===== src/rtl/product_accumulator.sv =====
// Purpose : sums groups of unsigned 16-bit products into a wide accumulator.
// Latency : result registered; out_valid rises on the edge that accepts the closing beat.
// Backpr. : in_ready drops while a result waits in HOLD; pending input beats stall.
//
// Ports:
//   clk, rst_n            clock, asynchronous active-low reset
//   acc_clr               synchronous abort of the current group or pending result
//   in_valid/in_ready     product beat handshake; in_p product, in_last group end
//   out_valid/out_ready   result handshake; out_sum, out_count, out_ovf
// Build option: PRODUCT_ACC_SAT_EN makes the accumulator saturate instead of wrap.
module product_accumulator #(
  parameter int ACC_W = 24,
  parameter int CNT_W = 8
) (
  input  logic               clk,
  input  logic               rst_n,
  input  logic               acc_clr,
  input  logic               in_valid,
  output logic               in_ready,
  input  logic [15:0]        in_p,
  input  logic               in_last,
  output logic               out_valid,
  input  logic               out_ready,
  output logic [ACC_W-1:0]   out_sum,
  output logic [CNT_W:0]     out_count,
  output logic               out_ovf
);

  typedef enum logic {ACCUM = 1'b0, HOLD = 1'b1} state_t;

  state_t           state, state_nxt;
  logic [ACC_W-1:0] acc;
  logic [CNT_W-1:0] cnt;
  logic             ovf;

  logic             accept;
  logic             close;
  logic [ACC_W:0]   sum_full;
  logic             carry;
  logic [ACC_W-1:0] acc_nxt;
  logic [CNT_W:0]   count_nxt;

  assign accept    = in_valid && in_ready;
  // Closing on cnt == all-ones means the group held 2^CNT_W products.
  assign close     = accept && (in_last || (cnt == {CNT_W{1'b1}}));
  assign sum_full  = {1'b0, acc} + {{(ACC_W + 1 - 16){1'b0}}, in_p};
  assign carry     = sum_full[ACC_W];
  assign count_nxt = {1'b0, cnt} + {{CNT_W{1'b0}}, 1'b1};

`ifdef PRODUCT_ACC_SAT_EN
  // Once saturated, every further nonzero product carries again, so acc pins at max.
  assign acc_nxt = carry ? {ACC_W{1'b1}} : sum_full[ACC_W-1:0];
`else
  assign acc_nxt = sum_full[ACC_W-1:0];
`endif

  always_ff @(posedge clk or negedge rst_n) begin
    if (!rst_n) state <= ACCUM;
    else        state <= state_nxt;
  end

  always_comb begin
    state_nxt = state;
    in_ready  = 1'b0;
    out_valid = 1'b0;
    case (state)
      ACCUM: begin
        in_ready = !acc_clr;
        if (close) state_nxt = HOLD;
      end
      HOLD: begin
        out_valid = 1'b1;
        if (acc_clr || out_ready) state_nxt = ACCUM;
      end
      default: state_nxt = ACCUM;
    endcase
  end

  always_ff @(posedge clk or negedge rst_n) begin
    if (!rst_n) begin
      acc       <= '0;
      cnt       <= '0;
      ovf       <= 1'b0;
      out_sum   <= '0;
      out_count <= '0;
      out_ovf   <= 1'b0;
    end else if (acc_clr) begin
      acc <= '0;
      cnt <= '0;
      ovf <= 1'b0;
    end else if (close) begin
      out_sum   <= acc_nxt;
      out_count <= count_nxt;
      out_ovf   <= ovf | carry;
      acc       <= '0;
      cnt       <= '0;
      ovf       <= 1'b0;
    end else if (accept) begin
      acc <= acc_nxt;
      cnt <= cnt + {{(CNT_W - 1){1'b0}}, 1'b1};
      ovf <= ovf | carry;
    end
  end

endmodule

===== config.mk =====
export PLATFORM = asap7
export DESIGN_NAME = product_accumulator
export DESIGN_NICKNAME = d
export VERILOG_FILES = /design/src/rtl/product_accumulator.sv
export SDC_FILE = /design/constraint.sdc
export NUM_CORES = 1
export LEC_CHECK = 0
export BUFFER_PORTS_ARGS = -buffer_cell BUFx2_ASAP7_75t_R
export CORE_MARGIN = 3
export CORE_UTILIZATION = 58
export CORNER = WC
export DETAILED_ROUTE_END_ITERATION = 6
export PLACE_DENSITY_LB_ADDON = 0.12
export SLEW_MARGIN = 20
export SYNTH_ARGS = -nofsm -noshare
export SYNTH_HDL_FRONTEND = slang
export SYNTH_SLANG_ARGS = --single-unit

===== constraint.sdc =====
# times in ps, capacitances in fF
create_clock -name clk -period 630 [get_ports clk]
set_clock_uncertainty 10 [all_clocks]
set_input_delay 63 -clock clk [delete_from_list [all_inputs] [get_ports clk]]
set_output_delay 63 -clock clk [all_outputs]
set_load 2 [all_outputs]

After elaboration in Yosys (flattened, before gate mapping)
Index checks and enable logic that the tools add are counted.
- muxes and demuxes: 14
- eq/ne operators: 1
- reductions and logical operators: 7
- bitwise logic cells: 3
- $add $sub $neg: 3
- operators by type and width (kind ; count):
    2-to-1 mux 24 bit ; 3
    adder 24 x 16 -> 25 bit ; 1
    2-to-1 mux 8 bit ; 3
    adder 8 x 1 -> 9 bit, second input constant ; 1
    adder 8 x 1 -> 8 bit, second input constant ; 1
    equality test 8 bit, second input constant ; 1
    2-to-1 mux 1 bit ; 7
    nonzero test 3 bit ; 1
    logical AND 1 bit ; 2
    logical OR 1 bit ; 2
    NOT 1 bit ; 2
    one-hot mux 1 bit (2 select lines) ; 1
    AND reduction 2 bit ; 1
    zero test 1 bit ; 1
    OR 1 bit ; 1
- register bits: 68
- input bits: 22

Depth between registers and ports, before layout
Gate-level depths: netlist of the first run.
- depth after elaboration: 6
- mapped depth: 11

Worst setup path after synthesis of the first run
OpenSTA, ideal clock, no wires.
- path type: register to register
- start point: register acc[0]
- end point: register out_sum[18]
- setup slack: 41.7 ps
- cell stages (with the launch flop): 12
- data required time: 585.8 ps
- clock period less this slack: 588.3 ps
- buffers on the path: 0
- arrival time: 544.1 ps
- cells stage by stage: DFFASRHQNx1 -> INVx1 -> AND2x2 -> FAx1 -> INVx1 -> MAJx2 -> MAJx2 -> AO22x1 -> AND4x1 -> OR3x1 -> XNOR2x2 -> OA21x2
- word-level cells in the longest chain between the ends: 1
- ends and longest elaborated chain (what ; line ; source):
    from (decl) ; 32 ; logic [ACC_W-1:0] acc;
    from (signal assigned) ; 99 ; acc <= acc_nxt;
    adder 24 x 16 -> 25 bit ; 46 ; assign sum_full = {1'b0, acc} + {{(ACC_W + 1 - 16){1'b0}}, in_p};
    to (signal assigned) ; 92 ; out_sum <= acc_nxt;
    to (decl) ; 24 ; output logic [ACC_W-1:0] out_sum,
No other way between the ends.
A chain may end at the register's enable or synchronous reset.

Worst setup path after layout of the first run
Ends and elaborated chain as after synthesis.

==> results.py, run 1 <==
metrics = {
    "timing": {
        "rsz0062_at_grt": "no",
        "worstMarginPinSlew_ps": 209.0,
        "slew_viol_final": 0,
        "finalCriticalPeriod_ps": 599.6,
        "max-slew-margin-rel_pct": 34.69,
        "finalHoldViolations": 0,
        "max_freq_ghz": 1.668,
        "tns_ps": 0,
        "period_share_pct": 95.17,
        "setup-violations-final": 0,
    },
    "run": {
        "cap_violations": 0,
    },
    "place": {
        "hpwl_um": 1050,
        "postPlaceCellArea_um2": 75.71,
        "port_buffers": 57,
        "globalplace.congestion": 0.5311,
    },
    "global_route": {
        "grt_max_degree": 47,
        "grt.total_usage_pct": 5.876,
        "grt_pass1_wl_um": 2183,
        "grt_pass1_vias": 4473,
        "grt_remaining_overflow": 0,
    },
    "cts": {
        "cts_max_level": 3,
        "cts.clk_slew.worst_paths_ps": 35,
        "cts_buffer_depth": 2,
        "tritoncts": "done",
        "cts_made_buffers": 9,
        "clk_latency_ps": 93,
        "cts_root_buf": "BUFx4",
        "clock-sinks": 68,
        "cts-resized-gates": 0,
    },
    "die": {
        "initial_core_util_pct": 59.85,
        "core_um2": 113.2,
        "pin_count": 58,
        "die_x_um": 16.81,
        "rows": 39,
        "die_h_um": 16.81,
        "dieArea_um2": 282.4,
    },
    "drt": {
        "first_pass_iters": 4,
        "wl_m3_um": 679,
        "avgViaCountPerCell": 6.880,
        "drtAntennaViolNets": 0,
        "vias": 4857,
        "totalWireLength_um": 1390,
        "wl_per_cell_um": 1.969,
        "drt_iter0_drc": 106,
        "drc": 0,
        "wirelength_m2_um": 511,
        "wl_m4_um": 143,
    },
    "yosys": {
        "synth_top_area_share_pct": 38.06,
        "synthCells": 500,
        "yosys.area.top_type": "DFFASRHQNx1",
        "ys_seq_area_share_pct": 38.06,
        "synth-seq-cells": 68,
        "yosysUniqueCellTypes": 39,
        "avgSynthCellArea_um2": 0.1354,
        "syn-cell-area_um2": 67.72,
        "synth_area_leaders": "DFFASRHQNx1, XNOR2x2, AO21x1",
        "yosysWarningCount": 1,
        "synth-async-reset-ratio_pct": 100.0,
        "synth_common_cells": "INVx1, DFFASRHQNx1, AO21x1",
        "yosysMostFrequentCell": "INVx1",
        "synth_ff_type": "DFFASRHQNx1",
    },
    "power": {
        "p_leak_nw": 793.1,
        "powerDensity_mw_per_mm2": 3935,
        "max-vdd-ir-drop_uv": 2311,
    },
    "critical_path": {
        "critPathKind": "flip-flop to flip-flop",
        "worstPathMaxFanout": 6,
        "worstRegToRegCells": 11,
        "cp-start-kind": "flip-flop",
        "cpPeakStageDelay_ps": 93,
        "cp_data_required_time_ps": 683,
        "end_kind": "flip-flop",
        "cp_cell_sequence": "INVx1, AND2x2, FAx1, INVx1, MAJx2, MAJx2, AO22x1, AND4x1, OR3x1, XNOR2x2, OA21x2",
        "cp_slowest_cell": "DFFASRHQNx1",
        "critPathArrivalTime_ps": 653,
    },
    "layout": {
        "drive_above_1_share_pct": 36.31,
        "num-nets-final": 646,
        "final_area_um2": 77.61,
        "antenna_cells": 0,
        "areaGrowthSynthToFinish_pct": 14.60,
    },
    "outcome": {
        "status": "complete, no violations",
    },
    "worst_hold_path": {
        "hold_path_class": "input port to async pin",
    },
}
-- critical path, delay by kind of cell, from the launching register on --
family                   cells  cell delay [ps]
buffers and inverters        2               50
AO/OA/AOI/OAI                2               82
adder cells (fa/ha/maj)      3              146
XOR/XNOR                     1               54
flip-flops                   1               93
AND/OR/NAND/NOR              3              134
-- power by group --
| group | total [mW] | switching, mW | internal (mW) | leakage [nW] |
|---|---|---|---|---|
| Combinational | 0.133 | 0.0663 | 0.0661 | 625 |
| Clock | 0.0665 | 0.0377 | 0.0287 | 26.2 |
| Sequential | 0.106 | 0.0102 | 0.0955 | 142 |
| Total | 0.305 | 0.114 | 0.190 | 793 |
-- sequential cells by signal, summed over array words and instances (netlist names) --
| name | cells |
|---|---|
| out_sum | 24 |
| out_count | 9 |
| ovf | 1 |
| acc | 24 |
| state | 1 |
| out_ovf | 1 |
| cnt | 8 |
-- final timing paths --
kind / start / end / slack, ps
worst max register to register: acc[0] / out_sum[18] / 30
min in group clk: in_p[0] / acc[0] / 17
worst max-delay path: acc[0] / out_sum[18] / 30
max in group asynchronous: rst_n / out_sum[5] / 432
worst min register to register: out_count[5] / out_count[5] / 72
worst min-delay path: rst_n / cnt[3] / 9
-- per-stage QoR --
stage / total power [mW] / instances / setup slack, ps / hold slack, ps / utilization, %
6_report: 0.3054 / 706 / 30.43 / 8.654 / 68.59
5_1_grt: 0.3180 / 706 / 13.67 / 11.74 / 68.59
3_3_place_gp: 0.2404 / 686 / 46.63 / 72.32 / 66.91
2_1_floorplan: 0.2123 / 567 / 41.73 / 24.75 / -
4_1_cts: 0.3078 / 706 / 31.66 / 12.77 / 68.59
3_5_place_dp: 0.2418 / 686 / 38.77 / 72.69 / 66.91
-- layer usage --
metal / global-route usage, % / vias up / part of all wire [%]
M1: - / 1851 / -
M2: 13.04 / 2691 / 37
M3: 11.65 / 267 / 49
M4: 1.808 / 48 / 10
M5: 2.060 / 0 / 4.0
M6: 0 / 0 / 0
M7: 0 / - / 0
-- placed cells by master, fill, tap and decap left out, types with 17 or more instances in the layout --
master / instances
INVx1: 76
DFFASRHQNx1: 68
TIEHIx1: 68
BUFx2: 68
AO21x1: 51
AND2x2: 40
XNOR2x2: 39
AND3x1: 23
OA21x2: 23
OAI21x1: 18
NAND2x1: 17
-- kinds of logic after synthesis --
kind of cell	count (synthesis)	share of synthesized area, %
adders and majority gates	9	1.851
xor gates and xnor gates	41	9.709
DFF	68	38.06
buffers and inverters	103	8.375
and+or+nand+nor	141	19.48
AOI/OAI and AO/OA	137	22.45
other	1	0.06459
-- cell type report --
cell class	instances	area [um^2]
tie cells	68	2.974
inverters	76	3.324
clock inverters	5	0.4374
well taps	78	2.274
repair buffers	72	5.409
flip-flops and latches	68	25.78
fillers	615	35.55
clock buffers	11	1.166
multi-input cells	328	36.25
-- timing repair --
action	4_1_cts	5_1_grt
hold buffers	4	0
setup buffers	0	0
endpoints found under the hold margin	43	0
Note: power is estimated with default switching activity, not from simulation.
==> run 2, diff against run 1 <==
CTS_BUF_LIST = BUFx16f_ASAP7_75t_R   (was default)
==> run 2 against run 1 <==
  * Highest routed layer unchanged
  * Sequential cell count unchanged
  * Via count down 0.54%
  * Design area up 2.0%
  * First-iteration DRC count up 31%
  * Non-clock buffer count down 4
  * Critical endpoint unchanged
  * Clock power up 89%
  * Global-route usage about the same
  * Worst hold slack better by 9.6 ps
==> results.py, run 2 (synthesized netlist as in run 1, its figures left out) <==
metrics = {
    "outcome": {
        "status": "complete, no violations",
    },
    "drt": {
        "avgViaCountPerCell": 6.882,
        "wirelength_m2_um": 502,
        "drtAntennaViolNets": 0,
        "drc": 0,
        "totalWireLength_um": 1393,
        "wl_per_cell_um": 1.984,
        "first_pass_iters": 4,
        "drt_iter0_drc": 139,
        "wl_m3_um": 678,
        "vias": 4831,
        "wl_m4_um": 160,
    },
    "worst_hold_path": {
        "hold_start": "out_ready",
        "hold_path_class": "input port to flip-flop",
        "hold_depth": 3,
        "hold_end": "state",
    },
    "global_route": {
        "grt_pass1_vias": 4441,
        "grt_remaining_overflow": 0,
        "grt_max_degree": 47,
        "grt_pass1_wl_um": 2192,
        "grt.total_usage_pct": 5.909,
    },
    "power": {
        "p_leak_nw": 834.4,
        "netSwitchingFraction_pct": 33.52,
        "pwr-share-seq_pct": 29.2,
        "pwr-share-comb_pct": 36.3,
        "max-vdd-ir-drop_uv": 3166,
        "p_int_mw": 0.2425,
        "powerDensity_mw_per_mm2": 4625,
        "netSwitchingPower_mw": 0.1227,
        "clkPwrFrac_pct": 34.5,
    },
    "timing": {
        "max-slew-margin-rel_pct": 35.14,
        "rsz0062_at_grt": "no",
        "finalHoldViolations": 0,
        "max_freq_ghz": 1.670,
        "period_share_pct": 95.07,
        "setup-violations-final": 0,
        "slew_viol_final": 0,
        "finalCriticalPeriod_ps": 598.9,
        "tns_ps": 0,
        "worstMarginPinSlew_ps": 207.5,
    },
    "layout": {
        "antenna_cells": 0,
        "areaGrowthSynthToFinish_pct": 16.86,
        "fin_util_pct": 69.94,
        "drive_above_1_share_pct": 35.74,
        "reg_top3": "acc x24, out_sum x24, out_count x9",
        "layout_commonest_cell": "INVx1",
        "num-nets-final": 642,
        "layout_common_cells": "INVx1, DFFASRHQNx1, TIEHIx1",
    },
    "critical_path": {
        "r2r_end": "out_sum[18]",
        "r2r_start": "acc[0]",
        "worstPathMaxFanout": 6,
        "cp_data_required_time_ps": 652,
        "crit_start": "acc[0]",
        "rrSetupSlack_ps": 31,
        "cp-start-kind": "flip-flop",
        "cp_cell_sequence": "INVx1, AND2x2, FAx1, INVx1, MAJx2, MAJx2, AO22x1, AND4x1, OR3x1, XNOR2x2, OA21x2",
        "end_kind": "flip-flop",
        "critPathKind": "flip-flop to flip-flop",
        "critPathArrivalTime_ps": 621,
        "path_delay_family": "adder cells",
        "cpPeakStageDelay_ps": 86,
        "cp.buffers_inverters": 2,
        "worstRegToRegCells": 11,
        "cp_slowest_cell": "DFFASRHQNx1",
    },
    "place": {
        "port_buffers": 57,
        "hpwl_um": 1050,
        "globalplace.congestion": 0.5311,
    },
    "cts": {
        "cts_made_buffers": 9,
        "clk_latency_ps": 67,
        "tritoncts": "done",
        "holdBufCountCts": 0,
        "clock-sinks": 68,
        "cts_buffer_depth": 2,
        "cts_max_level": 3,
        "cts_root_buf": "BUFx16f",
        "cts.clk_slew.worst_paths_ps": 16,
        "cts-resized-gates": 0,
        "postCtsSetupBuffers": 0,
    },
    "die": {
        "core_um2": 113.2,
        "rows": 39,
        "pin_count": 58,
        "die_x_um": 16.81,
        "die_h_um": 16.81,
        "dieArea_um2": 282.4,
        "initial_core_util_pct": 59.85,
    },
    "run": {
        "cap_violations": 0,
    },
}
run 2: changes by cell type in the layout (fill, tap and decap cells not counted):
cell     delta
INVx1       +1
BUFx2       -5
INVx2       +1
BUFx4       -9
BUFx8       -1
BUFx16f     +9
run 2: worst register-to-register path, delay by kind of cell (launching register included):
kind            cells  stage delay (ps)
fa+ha+maj           3              147
compound gates      2               82
buf+inv             2               50
flops               1               86
xor+xnor            1               54
simple gates        3              134
run 2: power by group through the flow:
| stage | logic [mW] | clock network [mW] | registers, mW |
|---|---|---|---|
| after floorplan | 0.105 | 0 | 0.107 |
| after global placement | 0.133 | 0 | 0.108 |
| after detailed placement | 0.134 | 0 | 0.108 |
| after CTS | 0.135 | 0.128 | 0.107 |
| after global routing | 0.140 | 0.131 | 0.108 |
| final | 0.133 | 0.126 | 0.107 |
run 2: area by class of cell:
cell class,count,area (um^2)
multi-input combinational,328,36.25
tie,68,2.974
clock inverter,7,0.5395
fill,598,34.02
sequential,68,25.78
timing repair buffer,68,5.118
inverter,76,3.324
clock buffer,9,2.887
tap,78,2.274
run 2: stage by stage:
stage	cell area, um^2	total power, mW	instances	worst slack (ps)	hold WS (ps)
6_report	79.14	0.3660	702	31.05	18.29
5_1_grt	79.14	0.3796	702	14.86	17.76
4_1_cts	79.14	0.3691	702	33.21	17.49
3_5_place_dp	75.71	0.2418	686	38.77	72.69
3_3_place_gp	75.71	0.2404	686	46.63	72.32
2_1_floorplan	70.65	0.2123	567	41.73	24.75
run 2: how the worst max path moves through the flow:
| stage | end | cells after the start |
|---|---|---|
| after floorplan | out_sum[18] | 11 |
| after global placement | out_sum[18] | 11 |
| after detailed placement | out_sum[18] | 11 |
| after CTS | out_sum[18] | 11 |
| after global routing | out_sum[18] | 11 |
| final | out_sum[18] | 11 |
run 2: layer usage:
| layer | track usage [%] | share of wire (%) | vias up |
|---|---|---|---|
| M7 | 0 | 0 | - |
| M6 | 0 | 0 | 0 |
| M5 | 1.668 | 3.7 | 0 |
| M4 | 2.181 | 11 | 46 |
| M3 | 11.83 | 49 | 309 |
| M2 | 13.02 | 36 | 2633 |
| M1 | - | - | 1843 |
==> run 3, diff against run 2 <==
ABC_AREA = 1   (was default)
==> run 3 against run 2 <==
  * Sequential power about the same
  * Worst hold slack worse by 8.9 ps
  * Core utilization rose by 0.64 points
  * Via count fell by 1.5%
  * First-iteration DRC count decreased by 21%
  * Combinational power grew 5%
  * Global-route usage down 0.089 points
  * Sequential share of layout area is 1.9 points lower
  * Synthesized cell count is 8.0% higher
  * Die area is 3.0% higher
  * Critical endpoint is now acc[15]
==> results.py, run 3 <==
metrics = {
    "timing": {
        "fin_ws_ps": 47.24,
        "max_freq_ghz": 1.716,
        "finalHoldViolations": 0,
        "tns_ps": 0,
        "period_share_pct": 92.50,
        "worstMarginPinSlew_ps": 220.3,
        "rsz0062_at_grt": "no",
        "slew_viol_final": 0,
        "max-slew-margin-rel_pct": 31.15,
        "setup-violations-final": 0,
        "finalCriticalPeriod_ps": 582.8,
    },
    "critical_path": {
        "cpPeakStageDelay_ps": 109,
        "cp.buffers_inverters": 2,
        "path_delay_family": "simple AND/OR/NAND/NOR gates",
        "critPathArrivalTime_ps": 600,
        "critPathKind": "flip-flop to flip-flop",
        "r2r_start": "cnt[0]",
        "cp_slowest_cell": "DFFASRHQNx1",
        "cp_data_required_time_ps": 648,
        "worstPathMaxFanout": 9,
        "critical_path.most_common_cell": "NAND2x1",
        "cp-start-kind": "flip-flop",
        "end_kind": "flip-flop",
        "cp_cell_sequence": "NOR2x1, NAND2x1, OR3x1, NOR3x1, NAND2x1, NAND2x1, NOR2x1, INVx1, BUFx6f, OAI22x1",
        "crit_start": "cnt[0]",
    },
    "die": {
        "initial_core_util_pct": 59.60,
        "pin_count": 58,
        "rows": 40,
        "die_x_um": 17.06,
        "die_h_um": 17.06,
        "dieArea_um2": 290.9,
        "core_um2": 119.0,
    },
    "place": {
        "port_buffers": 57,
        "globalplace.congestion": 0.5587,
        "hpwl_um": 1123,
        "post-place-ws_ps": 46.25,
    },
    "drt": {
        "drt_iter0_drc": 110,
        "vias": 4757,
        "wl_per_cell_um": 1.795,
        "drtAntennaViolNets": 0,
        "avgViaCountPerCell": 6.284,
        "totalWireLength_um": 1359,
        "first_pass_iters": 4,
        "drc": 0,
    },
    "outcome": {
        "status": "complete, no violations",
    },
    "global_route": {
        "grt_pass1_vias": 4538,
        "grt_remaining_overflow": 0,
        "grt_max_degree": 54,
        "grt_pass1_wl_um": 2220,
        "grt.total_usage_pct": 5.820,
    },
    "cts": {
        "cts_made_buffers": 9,
        "clk_latency_ps": 66,
        "postCtsSetupBuffers": 0,
        "tritoncts": "done",
        "cts-resized-gates": 0,
        "clock-sinks": 68,
        "cts_root_buf": "BUFx16f",
        "cts.clk_slew.worst_paths_ps": 15,
        "cts_buffer_depth": 2,
        "cts_max_level": 3,
    },
    "layout": {
        "num-nets-final": 695,
        "drive_above_1_share_pct": 22.01,
        "fillers": 654,
        "fin_util_pct": 70.58,
        "layout_commonest_cell": "INVx1",
        "reg_top3": "acc x24, out_sum x24, out_count x9",
        "layout_common_cells": "INVx1, NOR2x1, NAND2x1, DFFASRHQNx1, TIEHIx1",
        "areaGrowthSynthToFinish_pct": 18.42,
        "antenna_cells": 0,
    },
    "yosys": {
        "synth_top_area_share_pct": 36.36,
        "synth-seq-cells": 68,
        "synth-async-reset-ratio_pct": 100.0,
        "yosysWarningCount": 1,
        "avgSynthCellArea_um2": 0.1313,
        "yosysUniqueCellTypes": 27,
        "synth_ff_type": "DFFASRHQNx1",
        "yosysMostFrequentCell": "INVx1",
        "syn-cell-area_um2": 70.90,
        "synth_common_cells": "INVx1, NOR2x1, DFFASRHQNx1, NAND2x1, AOI21x1",
        "synth_area_leaders": "DFFASRHQNx1, NOR2x1, NAND2x1",
        "yosys.area.top_type": "DFFASRHQNx1",
        "synthCells": 540,
        "ys_seq_area_share_pct": 36.36,
    },
    "power": {
        "p_leak_nw": 845.8,
        "max-vdd-ir-drop_uv": 3200,
        "powerDensity_mw_per_mm2": 4425,
    },
    "worst_hold_path": {
        "hold_path_class": "input port to async pin",
    },
    "run": {
        "cap_violations": 0,
    },
}
==> run 3: cell types whose count changed in the layout (fill, tap and decap cells not counted), moves of 10 or more <==
cell and change:
AND2x2 -30, AND3x1 -15, AO21x1 -23, AOI21x1 +43
INVx1 +17, NAND2x1 +51, NOR2x1 +64, OA21x2 -21
OAI21x1 +17, OAI22x1 +13, OR2x2 -11, OR3x1 -10
XNOR2x2 -26, XOR2x2 +35
==> run 3: repair_timing <==
item                                    in CTS  in global routing
endpoints found under the setup margin       0                  0
endpoints found under the hold margin        0                 11
hold buffers                                 0                  1
==> run 3: kinds of logic (layout without fill, tap and decap cells) <==
logic type                 after synthesis  count (layout)  synth area share [%]
AOI/OAI and AO/OA                      135             135                 21.92
xor gates and xnor gates                50              50                 11.31
adders and majority gates                1               1                0.2879
buffers and inverters                  108             178                 7.321
DFF                                     68              68                 36.36
other                                    1              68               0.06169
and+or+nand+nor                        177             177                 22.74
==> run 3: metrics by stage <==
| step | hold WS, ps | cell area [um^2] | std cells | power, mW |
|---|---|---|---|---|
| 6_report | 9.377 | 83.97 | 757 | 0.3716 |
| 5_1_grt | 7.893 | 83.97 | 757 | 0.3855 |
| 4_1_cts | 22.99 | 83.37 | 754 | 0.3735 |
| 3_5_place_dp | 73.66 | 79.96 | 738 | 0.2474 |
| 3_3_place_gp | 72.38 | 79.96 | 738 | 0.2459 |
| 2_1_floorplan | 24.75 | 73.83 | 607 | 0.2166 |
==> run 3: per-layer routing <==
metal	global-route usage, %	up-vias	wire length [um]
M1	-	1892	-
M2	12.64	2594	512
M3	11.86	236	666
M4	2.406	35	141
M5	1.284	0	38
M6	0	0	0
M7	0	-	0
==> run 3: area by class of cell <==
class | count | area [um^2] | area share, %
tap | 80 | 2.333 | 2.778
timing repair buffer | 66 | 5.336 | 6.355
multi-input combinational | 363 | 39.89 | 47.51
clock inverter | 7 | 0.5249 | 0.6251
sequential | 68 | 25.78 | 30.70
inverter | 96 | 4.243 | 5.053
tie | 68 | 2.974 | 3.542
clock buffer | 9 | 2.887 | 3.438
==> run 3: where the power goes <==
group          internal [mW]  total (mW)  switching [mW]  leakage (nW)
clock                 0.0799       0.126          0.0457          71.4
combinational         0.0594       0.140          0.0795           632
sequential            0.0952       0.106          0.0111           142
total                  0.234       0.372           0.136           846
==> run 3: final timing paths <==
check | end | slack [ps] | cells after the start
max in group asynchronous | acc[1] | 450 | 4
worst max-delay path | acc[15] | 47 | 10
worst min-delay path | out_count[5] | 9 | 2
worst max register to register | acc[15] | 47 | 10
min in group clk | state | 24 | 3
worst min register to register | out_sum[13] | 74 | 1
==> run 3: worst reg2reg max path: stages, from the launching register on <==
cell         delay, ps
DFFASRHQNx1        109
NOR2x1              42
NAND2x1             36
OR3x1               48
NOR3x1              35
NAND2x1             42
NAND2x1             22
NOR2x1              39
INVx1               75
BUFx6f              60
OAI22x1             26
